==> config.mk <==
export PLATFORM = asap7
export DESIGN_NAME = wbm_burst_gen
export DESIGN_NICKNAME = d
export VERILOG_FILES = /design/src/rtl/wbm_burst_gen.sv
export SDC_FILE = /design/constraint.sdc
export NUM_CORES = 1
export LEC_CHECK = 0
export ABC_CLOCK_PERIOD_IN_PS = 510
export BUFFER_PORTS_ARGS = -buffer_cell BUFx3_ASAP7_75t_R
export CAP_MARGIN = 5
export CORE_MARGIN = 1.2
export CORE_UTILIZATION = 35
export CORNER = TC
export CTS_CLUSTER_SIZE = 24
export DETAILED_ROUTE_END_ITERATION = 8
export GPL_TIMING_DRIVEN = 0
export PLACE_DENSITY = 0.67
export SYNTH_ARGS = -nofsm -noshare
export SYNTH_HDL_FRONTEND = slang
export SYNTH_SLANG_ARGS = --single-unit
==> constraint.sdc <==
# times in ps, capacitances in fF
create_clock -name clk -period 510 [get_ports clk]
set_input_delay 76.5 -clock clk [delete_from_list [all_inputs] [get_ports clk]]
set_output_delay 76.5 -clock clk [all_outputs]
set_load 3 [all_outputs]
==> src/rtl/wbm_burst_gen.sv <==
// Wishbone B3 master traffic generator: classic, linear and wrapping bursts with a
// self-checking address-derived data pattern. Define WBM_BURST_GEN_TIMEOUT_EN for the ack watchdog.
module wbm_burst_gen #(
    parameter int unsigned   DW      = 32,
    parameter int unsigned   AW      = 32,
    parameter logic [DW-1:0] SEED    = {DW{1'b0}},
    parameter int            TIMEOUT = 255
) (
    input  logic              clk,
    input  logic              reset,
    input  logic              cmd_valid,
    output logic              cmd_ready,
    input  logic [AW-1:0]     cmd_adr,
    input  logic              cmd_we,
    input  logic              cmd_burst,
    input  logic [1:0]        cmd_bte,
    input  logic [3:0]        cmd_len,
    output logic [AW-1:0]     adr_o,
    output logic [1:0]        bte_o,
    output logic [2:0]        cti_o,
    output logic [DW-1:0]     dat_o,
    output logic [DW/8-1:0]   sel_o,
    output logic              we_o,
    output logic              cyc_o,
    output logic              stb_o,
    input  logic [DW-1:0]     dat_i,
    input  logic              ack_i,
    output logic              done,
    output logic              OK,
    output logic [7:0]        err_cnt,
    output logic              timeout
);

    localparam int unsigned SW = DW / 8;
    localparam int unsigned SH = $clog2(SW);

    localparam logic [2:0] CTI_CLASSIC = 3'b000;
    localparam logic [2:0] CTI_INCR    = 3'b010;
    localparam logic [2:0] CTI_END     = 3'b111;

    typedef enum logic {
        S_IDLE,
        S_BUS
    } state_t;

    function automatic logic [DW-1:0] pattern(input logic [AW-1:0] a);
        logic [AW-1:0] word;
        word = a >> SH;
        return DW'(word) ^ SEED;
    endfunction

    // Wrapping bursts only advance the beat-index field; everything above it is held.
    function automatic logic [AW-1:0] next_adr(input logic [AW-1:0] a, input logic [1:0] bte);
        logic [AW-1:0] inc;
        logic [AW-1:0] mask;
        inc = a + AW'(SW);
        case (bte)
            2'b01:   mask = AW'(3) << SH;
            2'b10:   mask = AW'(7) << SH;
            2'b11:   mask = AW'(15) << SH;
            default: mask = {AW{1'b1}};
        endcase
        return (a & ~mask) | (inc & mask);
    endfunction

    function automatic logic [4:0] beat_count(input logic burst, input logic [1:0] bte,
                                              input logic [3:0] len);
        logic [4:0] n;
        if (!burst) begin
            n = 5'd1;
        end else begin
            case (bte)
                2'b01:   n = 5'd4;
                2'b10:   n = 5'd8;
                2'b11:   n = 5'd16;
                default: n = {1'b0, len} + 5'd1;
            endcase
        end
        return n;
    endfunction

    state_t           state_q, state_d;
    logic [AW-1:0]    adr_q, adr_d;
    logic [1:0]       bte_q, bte_d;
    logic [2:0]       cti_q, cti_d;
    logic [DW-1:0]    dat_q, dat_d;
    logic [SW-1:0]    sel_q, sel_d;
    logic             we_q, we_d;
    logic             cyc_q, cyc_d;
    logic             stb_q, stb_d;
    logic [4:0]       beats_q, beats_d;
    logic             done_q, done_d;
    logic             ok_q, ok_d;
    logic [7:0]       err_q, err_d;
    logic             end_bus;

`ifdef WBM_BURST_GEN_TIMEOUT_EN
    localparam int unsigned       WD_W     = (TIMEOUT > 1) ? $clog2(TIMEOUT + 1) : 1;
    localparam logic [WD_W-1:0]   WD_LIMIT = WD_W'(TIMEOUT);

    logic [WD_W-1:0] wd_q, wd_d;
    logic            timeout_q, timeout_d;
`endif

    // NOTE: every combinational output gets a default first, so no path leaves it unassigned and no latch is inferred.
    always_comb begin
        state_d = state_q;
        adr_d   = adr_q;
        bte_d   = bte_q;
        cti_d   = cti_q;
        dat_d   = dat_q;
        sel_d   = sel_q;
        we_d    = we_q;
        cyc_d   = cyc_q;
        stb_d   = stb_q;
        beats_d = beats_q;
        done_d  = 1'b0;
        ok_d    = ok_q;
        err_d   = err_q;
        end_bus = 1'b0;
`ifdef WBM_BURST_GEN_TIMEOUT_EN
        wd_d      = wd_q;
        timeout_d = timeout_q;
`endif

        case (state_q)
            S_IDLE: begin
                if (cmd_valid) begin
                    state_d = S_BUS;
                    adr_d   = cmd_adr;
                    bte_d   = cmd_burst ? cmd_bte : 2'b00;
                    beats_d = beat_count(cmd_burst, cmd_bte, cmd_len);
                    if (!cmd_burst)
                        cti_d = CTI_CLASSIC;
                    else if (beats_d == 5'd1)
                        cti_d = CTI_END;
                    else
                        cti_d = CTI_INCR;
                    dat_d   = cmd_we ? pattern(cmd_adr) : '0;
                    sel_d   = '1;
                    we_d    = cmd_we;
                    cyc_d   = 1'b1;
                    stb_d   = 1'b1;
`ifdef WBM_BURST_GEN_TIMEOUT_EN
                    wd_d    = '0;
`endif
                end
            end

            S_BUS: begin
                if (stb_q && ack_i) begin
                    adr_d = next_adr(adr_q, bte_q);
                    dat_d = we_q ? pattern(adr_d) : '0;
                    if (!we_q && (dat_i != pattern(adr_q))) begin
                        ok_d = 1'b0;
                        if (err_q != 8'hFF)
                            err_d = err_q + 8'd1;
                    end
`ifdef WBM_BURST_GEN_TIMEOUT_EN
                    wd_d = '0;
`endif
                    if (beats_q == 5'd1) begin
                        end_bus = 1'b1;
                    end else begin
                        beats_d = beats_q - 5'd1;
                        cti_d   = (beats_q == 5'd2) ? CTI_END : CTI_INCR;
                    end
                end
`ifdef WBM_BURST_GEN_TIMEOUT_EN
                else if (wd_q == WD_LIMIT) begin
                    end_bus   = 1'b1;
                    timeout_d = 1'b1;
                    ok_d      = 1'b0;
                end else begin
                    wd_d = wd_q + 1'b1;
                end
`endif
            end

            default: state_d = S_IDLE;
        endcase

        // Leave a quiet bus behind once the command finishes or is abandoned.
        if (end_bus) begin
            state_d = S_IDLE;
            cyc_d   = 1'b0;
            stb_d   = 1'b0;
            we_d    = 1'b0;
            cti_d   = CTI_CLASSIC;
            sel_d   = '0;
            dat_d   = '0;
            done_d  = 1'b1;
        end
    end

    // NOTE: sequential state uses non-blocking assignments so every flop samples pre-edge values.
    always_ff @(posedge clk or posedge reset) begin
        if (reset) begin
            state_q <= S_IDLE;
            adr_q   <= '0;
            bte_q   <= 2'b00;
            cti_q   <= CTI_CLASSIC;
            dat_q   <= '0;
            sel_q   <= '0;
            we_q    <= 1'b0;
            cyc_q   <= 1'b0;
            stb_q   <= 1'b0;
            beats_q <= '0;
            done_q  <= 1'b0;
            ok_q    <= 1'b1;
            err_q   <= '0;
`ifdef WBM_BURST_GEN_TIMEOUT_EN
            wd_q      <= '0;
            timeout_q <= 1'b0;
`endif
        end else begin
            state_q <= state_d;
            adr_q   <= adr_d;
            bte_q   <= bte_d;
            cti_q   <= cti_d;
            dat_q   <= dat_d;
            sel_q   <= sel_d;
            we_q    <= we_d;
            cyc_q   <= cyc_d;
            stb_q   <= stb_d;
            beats_q <= beats_d;
            done_q  <= done_d;
            ok_q    <= ok_d;
            err_q   <= err_d;
`ifdef WBM_BURST_GEN_TIMEOUT_EN
            wd_q      <= wd_d;
            timeout_q <= timeout_d;
`endif
        end
    end

    assign cmd_ready = (state_q == S_IDLE);
    assign adr_o     = adr_q;
    assign bte_o     = bte_q;
    assign cti_o     = cti_q;
    assign dat_o     = dat_q;
    assign sel_o     = sel_q;
    assign we_o      = we_q;
    assign cyc_o     = cyc_q;
    assign stb_o     = stb_q;
    assign done      = done_q;
    assign OK        = ok_q;
    assign err_cnt   = err_q;

`ifdef WBM_BURST_GEN_TIMEOUT_EN
    assign timeout = timeout_q;
`else
    // Without the watchdog the flag can never fire; a negative limit is the only way to read it as set.
    assign timeout = (TIMEOUT < 0);
`endif

endmodule

==> results.tsv <==
stage	metric	value	unit
setup_path	start_kind	register	
synth	ys_warn_count	1	
synth	synthTopCellsByArea	DFFASRHQNx1, XNOR2x2, AO21x1	
place	portBuffers	160	
die	die-area	308.8	um2
synth	synth_xor_xnor_area_share	0.1096	
layout	n_antenna_cell	0	
clock_network	cts_setup_buffers	0	
synth	yosysTopAreaCell	DFFASRHQNx1	
routing	drtPass1Iterations	4	
setup_path	crit_type	register to register	
global_route	grt_pass1_vias	6288	
synth	synth_comb_area_leader	compound AO/OA/AOI/OAI gates	
routing	vias	7020	
setup_path	reg2reg_from	adr_o[3]	
setup_path	reg2reg_to	dat_o[26]	
setup_path	endpoint_kind	register	
routing	wl	2490	um
layout	fin_nets	924	
layout	fin_area	103.7	um2
die	start_util	0.3589	
clock_network	numCtsBuffers	9	
timing	rsz0062_at_grt	false	
setup_path	worst-path-buf-inv	2	
setup_path	crit_arrival	444	ps
routing	wirelength_m2	914	um
clock_network	htree_num_levels	3	
timing	finalHoldWorstSlack	17.11	ps
timing	finalMaxSlewViolations	0	
clock_network	clk_pin_slew_worst_paths	26	ps
global_route	grt_util_all_layers	0.09554	
flow_run	maxCapViolCount	0	
setup_path	slowest_stage	DFFASRHQNx1	
timing	fin_crit	396.4	ps
global_route	grt_max_degree	37	
setup_path	ff2ff_path_depth	8	
clock_network	cts_tree	done	
layout	area_growth	28.73	%
outcome	status	completed	
power_and_ir_drop	leakage	82.73	nW
clock_network	insertion_delay	65	ps
place	placed_cell_area	102.2	um2
routing	dr_wl_m3	1134	um
setup_path	critical_path_required	558	ps
die	num_io_pins	164	
timing	fin_skew	4.897	ps
die	coreArea	224.5	um2
routing	drtIter0Drc	180	
clock_network	postCtsResizedCells	0	
synth	synth_sequential_area_ratio	0.3952	
setup_path	r2r_setup_slack	114	ps
die	num_rows	55	
timing	worst_slew_pin_slew	77.61	ps
synth	synth-simple-area-share	0.1542	
global_route	grt_first_pass_wirelength	3576	um
synth	yosysMostFrequentCell	INVx1	
power_and_ir_drop	power_density	10540	mW/mm2
power_and_ir_drop	ir_worst_vdd	2145	uV
setup_path	crit_chain	OR4x1, OR4x1, BUFx3, OR3x1, BUFx2, OR3x1, XNOR2x2, AO21x1	
synth	ys_async_sr_fraction	1.000	
setup_path	worst_path_largest_cell_delay	85	ps
layout	drive_gt1_frac	0.3986	
clock_network	holdBufCountCts	0	
routing	post-route-drc-count	0	
timing	period_share	0.7773	
die	die_w	17.57	um
synth	synth_flop_cell	DFFASRHQNx1	
clock_network	clock_path_buffers	2	
timing	relSlewSlack	0.7575	
synth	post_synth_instance_area	80.58	um2
synth	synth.top_cell.area_share	0.3952	
routing	postRouteAntennaNets	0	
timing	hold_violations	0	
synth	synth_cell_types	37	
synth	synth_fa_ha_area_frac	0	
place	gp_congestion	0.5773	
die	dieHeight	17.57	um
synth	synth_compound_area_frac	0.2455	
place	dp_hpwl	1960	um
synth	synth-seq-cells	84	
min_path	hold_path.class	input port to asynchronous set/reset pin	
setup_path	crit_fanout	10	
timing	fmax	2523	MHz
timing	tns	0	ps
routing	viasPerCell	7.290	
clock_network	clkSinkCount	84	
timing	setup_viol	0	
synth	syn_avg_cell_area	0.1366	um2
routing	wl_per_cell	2.586	um
setup_path	crit_family	simple AND/OR/NAND/NOR gates	
routing	dr_wl_m4	297	um
clock_network	cts_root_buf	BUFx4	
global_route	grt_overflow	0	
synth	yosys-top-cells-count	INVx1, DFFASRHQNx1, AO21x1	
synth	syn-instance-count	590	
-- cell families after synthesis --
kind of cell / after synthesis
buf+inv: 142
flops: 84
simple gates: 133
xor+xnor: 55
compound gates: 174
other cells: 2
-- cell type report --
cell class,count,area (um2)
clock inverters,1,0.07290
repair buffers,162,14.64
multi-input cells,362,41.04
well taps,110,3.208
inverters,97,4.272
flip-flops and latches,84,31.84
fillers,1216,120.8
tie cells,87,3.805
plain buffers,45,3.368
clock buffers,15,1.487
-- metrics by stage --
stage / power, mW / utilization / worst slack [ps] / std cells
2_1_floorplan: 0.7824 / - / 112.7 / 675
3_3_place_gp: 0.9768 / 0.4521 / 4.303 / 945
3_5_place_dp: 0.9811 / 0.4551 / 124.2 / 947
4_1_cts: 1.095 / 0.4620 / 119.1 / 963
5_1_grt: 1.131 / 0.4620 / 107.9 / 963
6_report: 1.093 / 0.4620 / 113.6 / 963
-- per-layer routing --
layer / vias to the layer above / share of wire / global-route usage
M3: 547 / 0.46 / 0.1818
M1: 2504 / - / -
M7: - / 0 / 0
M5: 0 / 0.057 / 0.03553
M6: 0 / 0 / 0
M4: 119 / 0.12 / 0.03428
M2: 3850 / 0.37 / 0.2187
-- worst max-delay path by stage --
stage,slack [ps],to,cells past startpoint,start
CTS,119,dat_o[26],8,adr_o[3]
finish,114,dat_o[26],8,adr_o[3]
global route,108,dat_o[26],8,adr_o[3]
floorplan,113,OK,1,reset
global placement,4,OK,2,reset
detailed placement,124,dat_o[26],8,adr_o[3]
-- where the power goes --
| group | switching (mW) | internal, mW | total, mW |
|---|---|---|---|
| registers | 0.0719 | 0.272 | 0.344 |
| clock network | 0.0659 | 0.0503 | 0.116 |
| logic | 0.318 | 0.315 | 0.633 |
-- sequential cells by signal, indices dropped and copies added (netlist names), 2 cells and up --
signal,cells
adr_o,32
cti_o,2
beats_q,5
dat_o,30
bte_o,2
err_cnt,8
-- placed cells by master, fill, tap and decap left out, drive strengths merged, types with 2 or more instances in the layout --
master / instances
AND4: 8
OAI22: 4
AO32: 39
NAND2: 16
NOR3: 2
AOI22: 5
TIELO: 3
OA211: 5
XOR2: 22
OR3: 21
AO222: 4
XNOR2: 33
AND5: 3
OA222: 4
TIEHI: 84
OA21: 18
BUF: 222
AO221: 9
AND2: 17
AO22: 11
OR4: 16
DFFASRHQN: 84
OR2: 12
OAI21: 11
OR5: 7
AND3: 20
AOI21: 5
AO21: 55
NOR2: 11
INV: 98
Power figures use the tool's default switching activity.
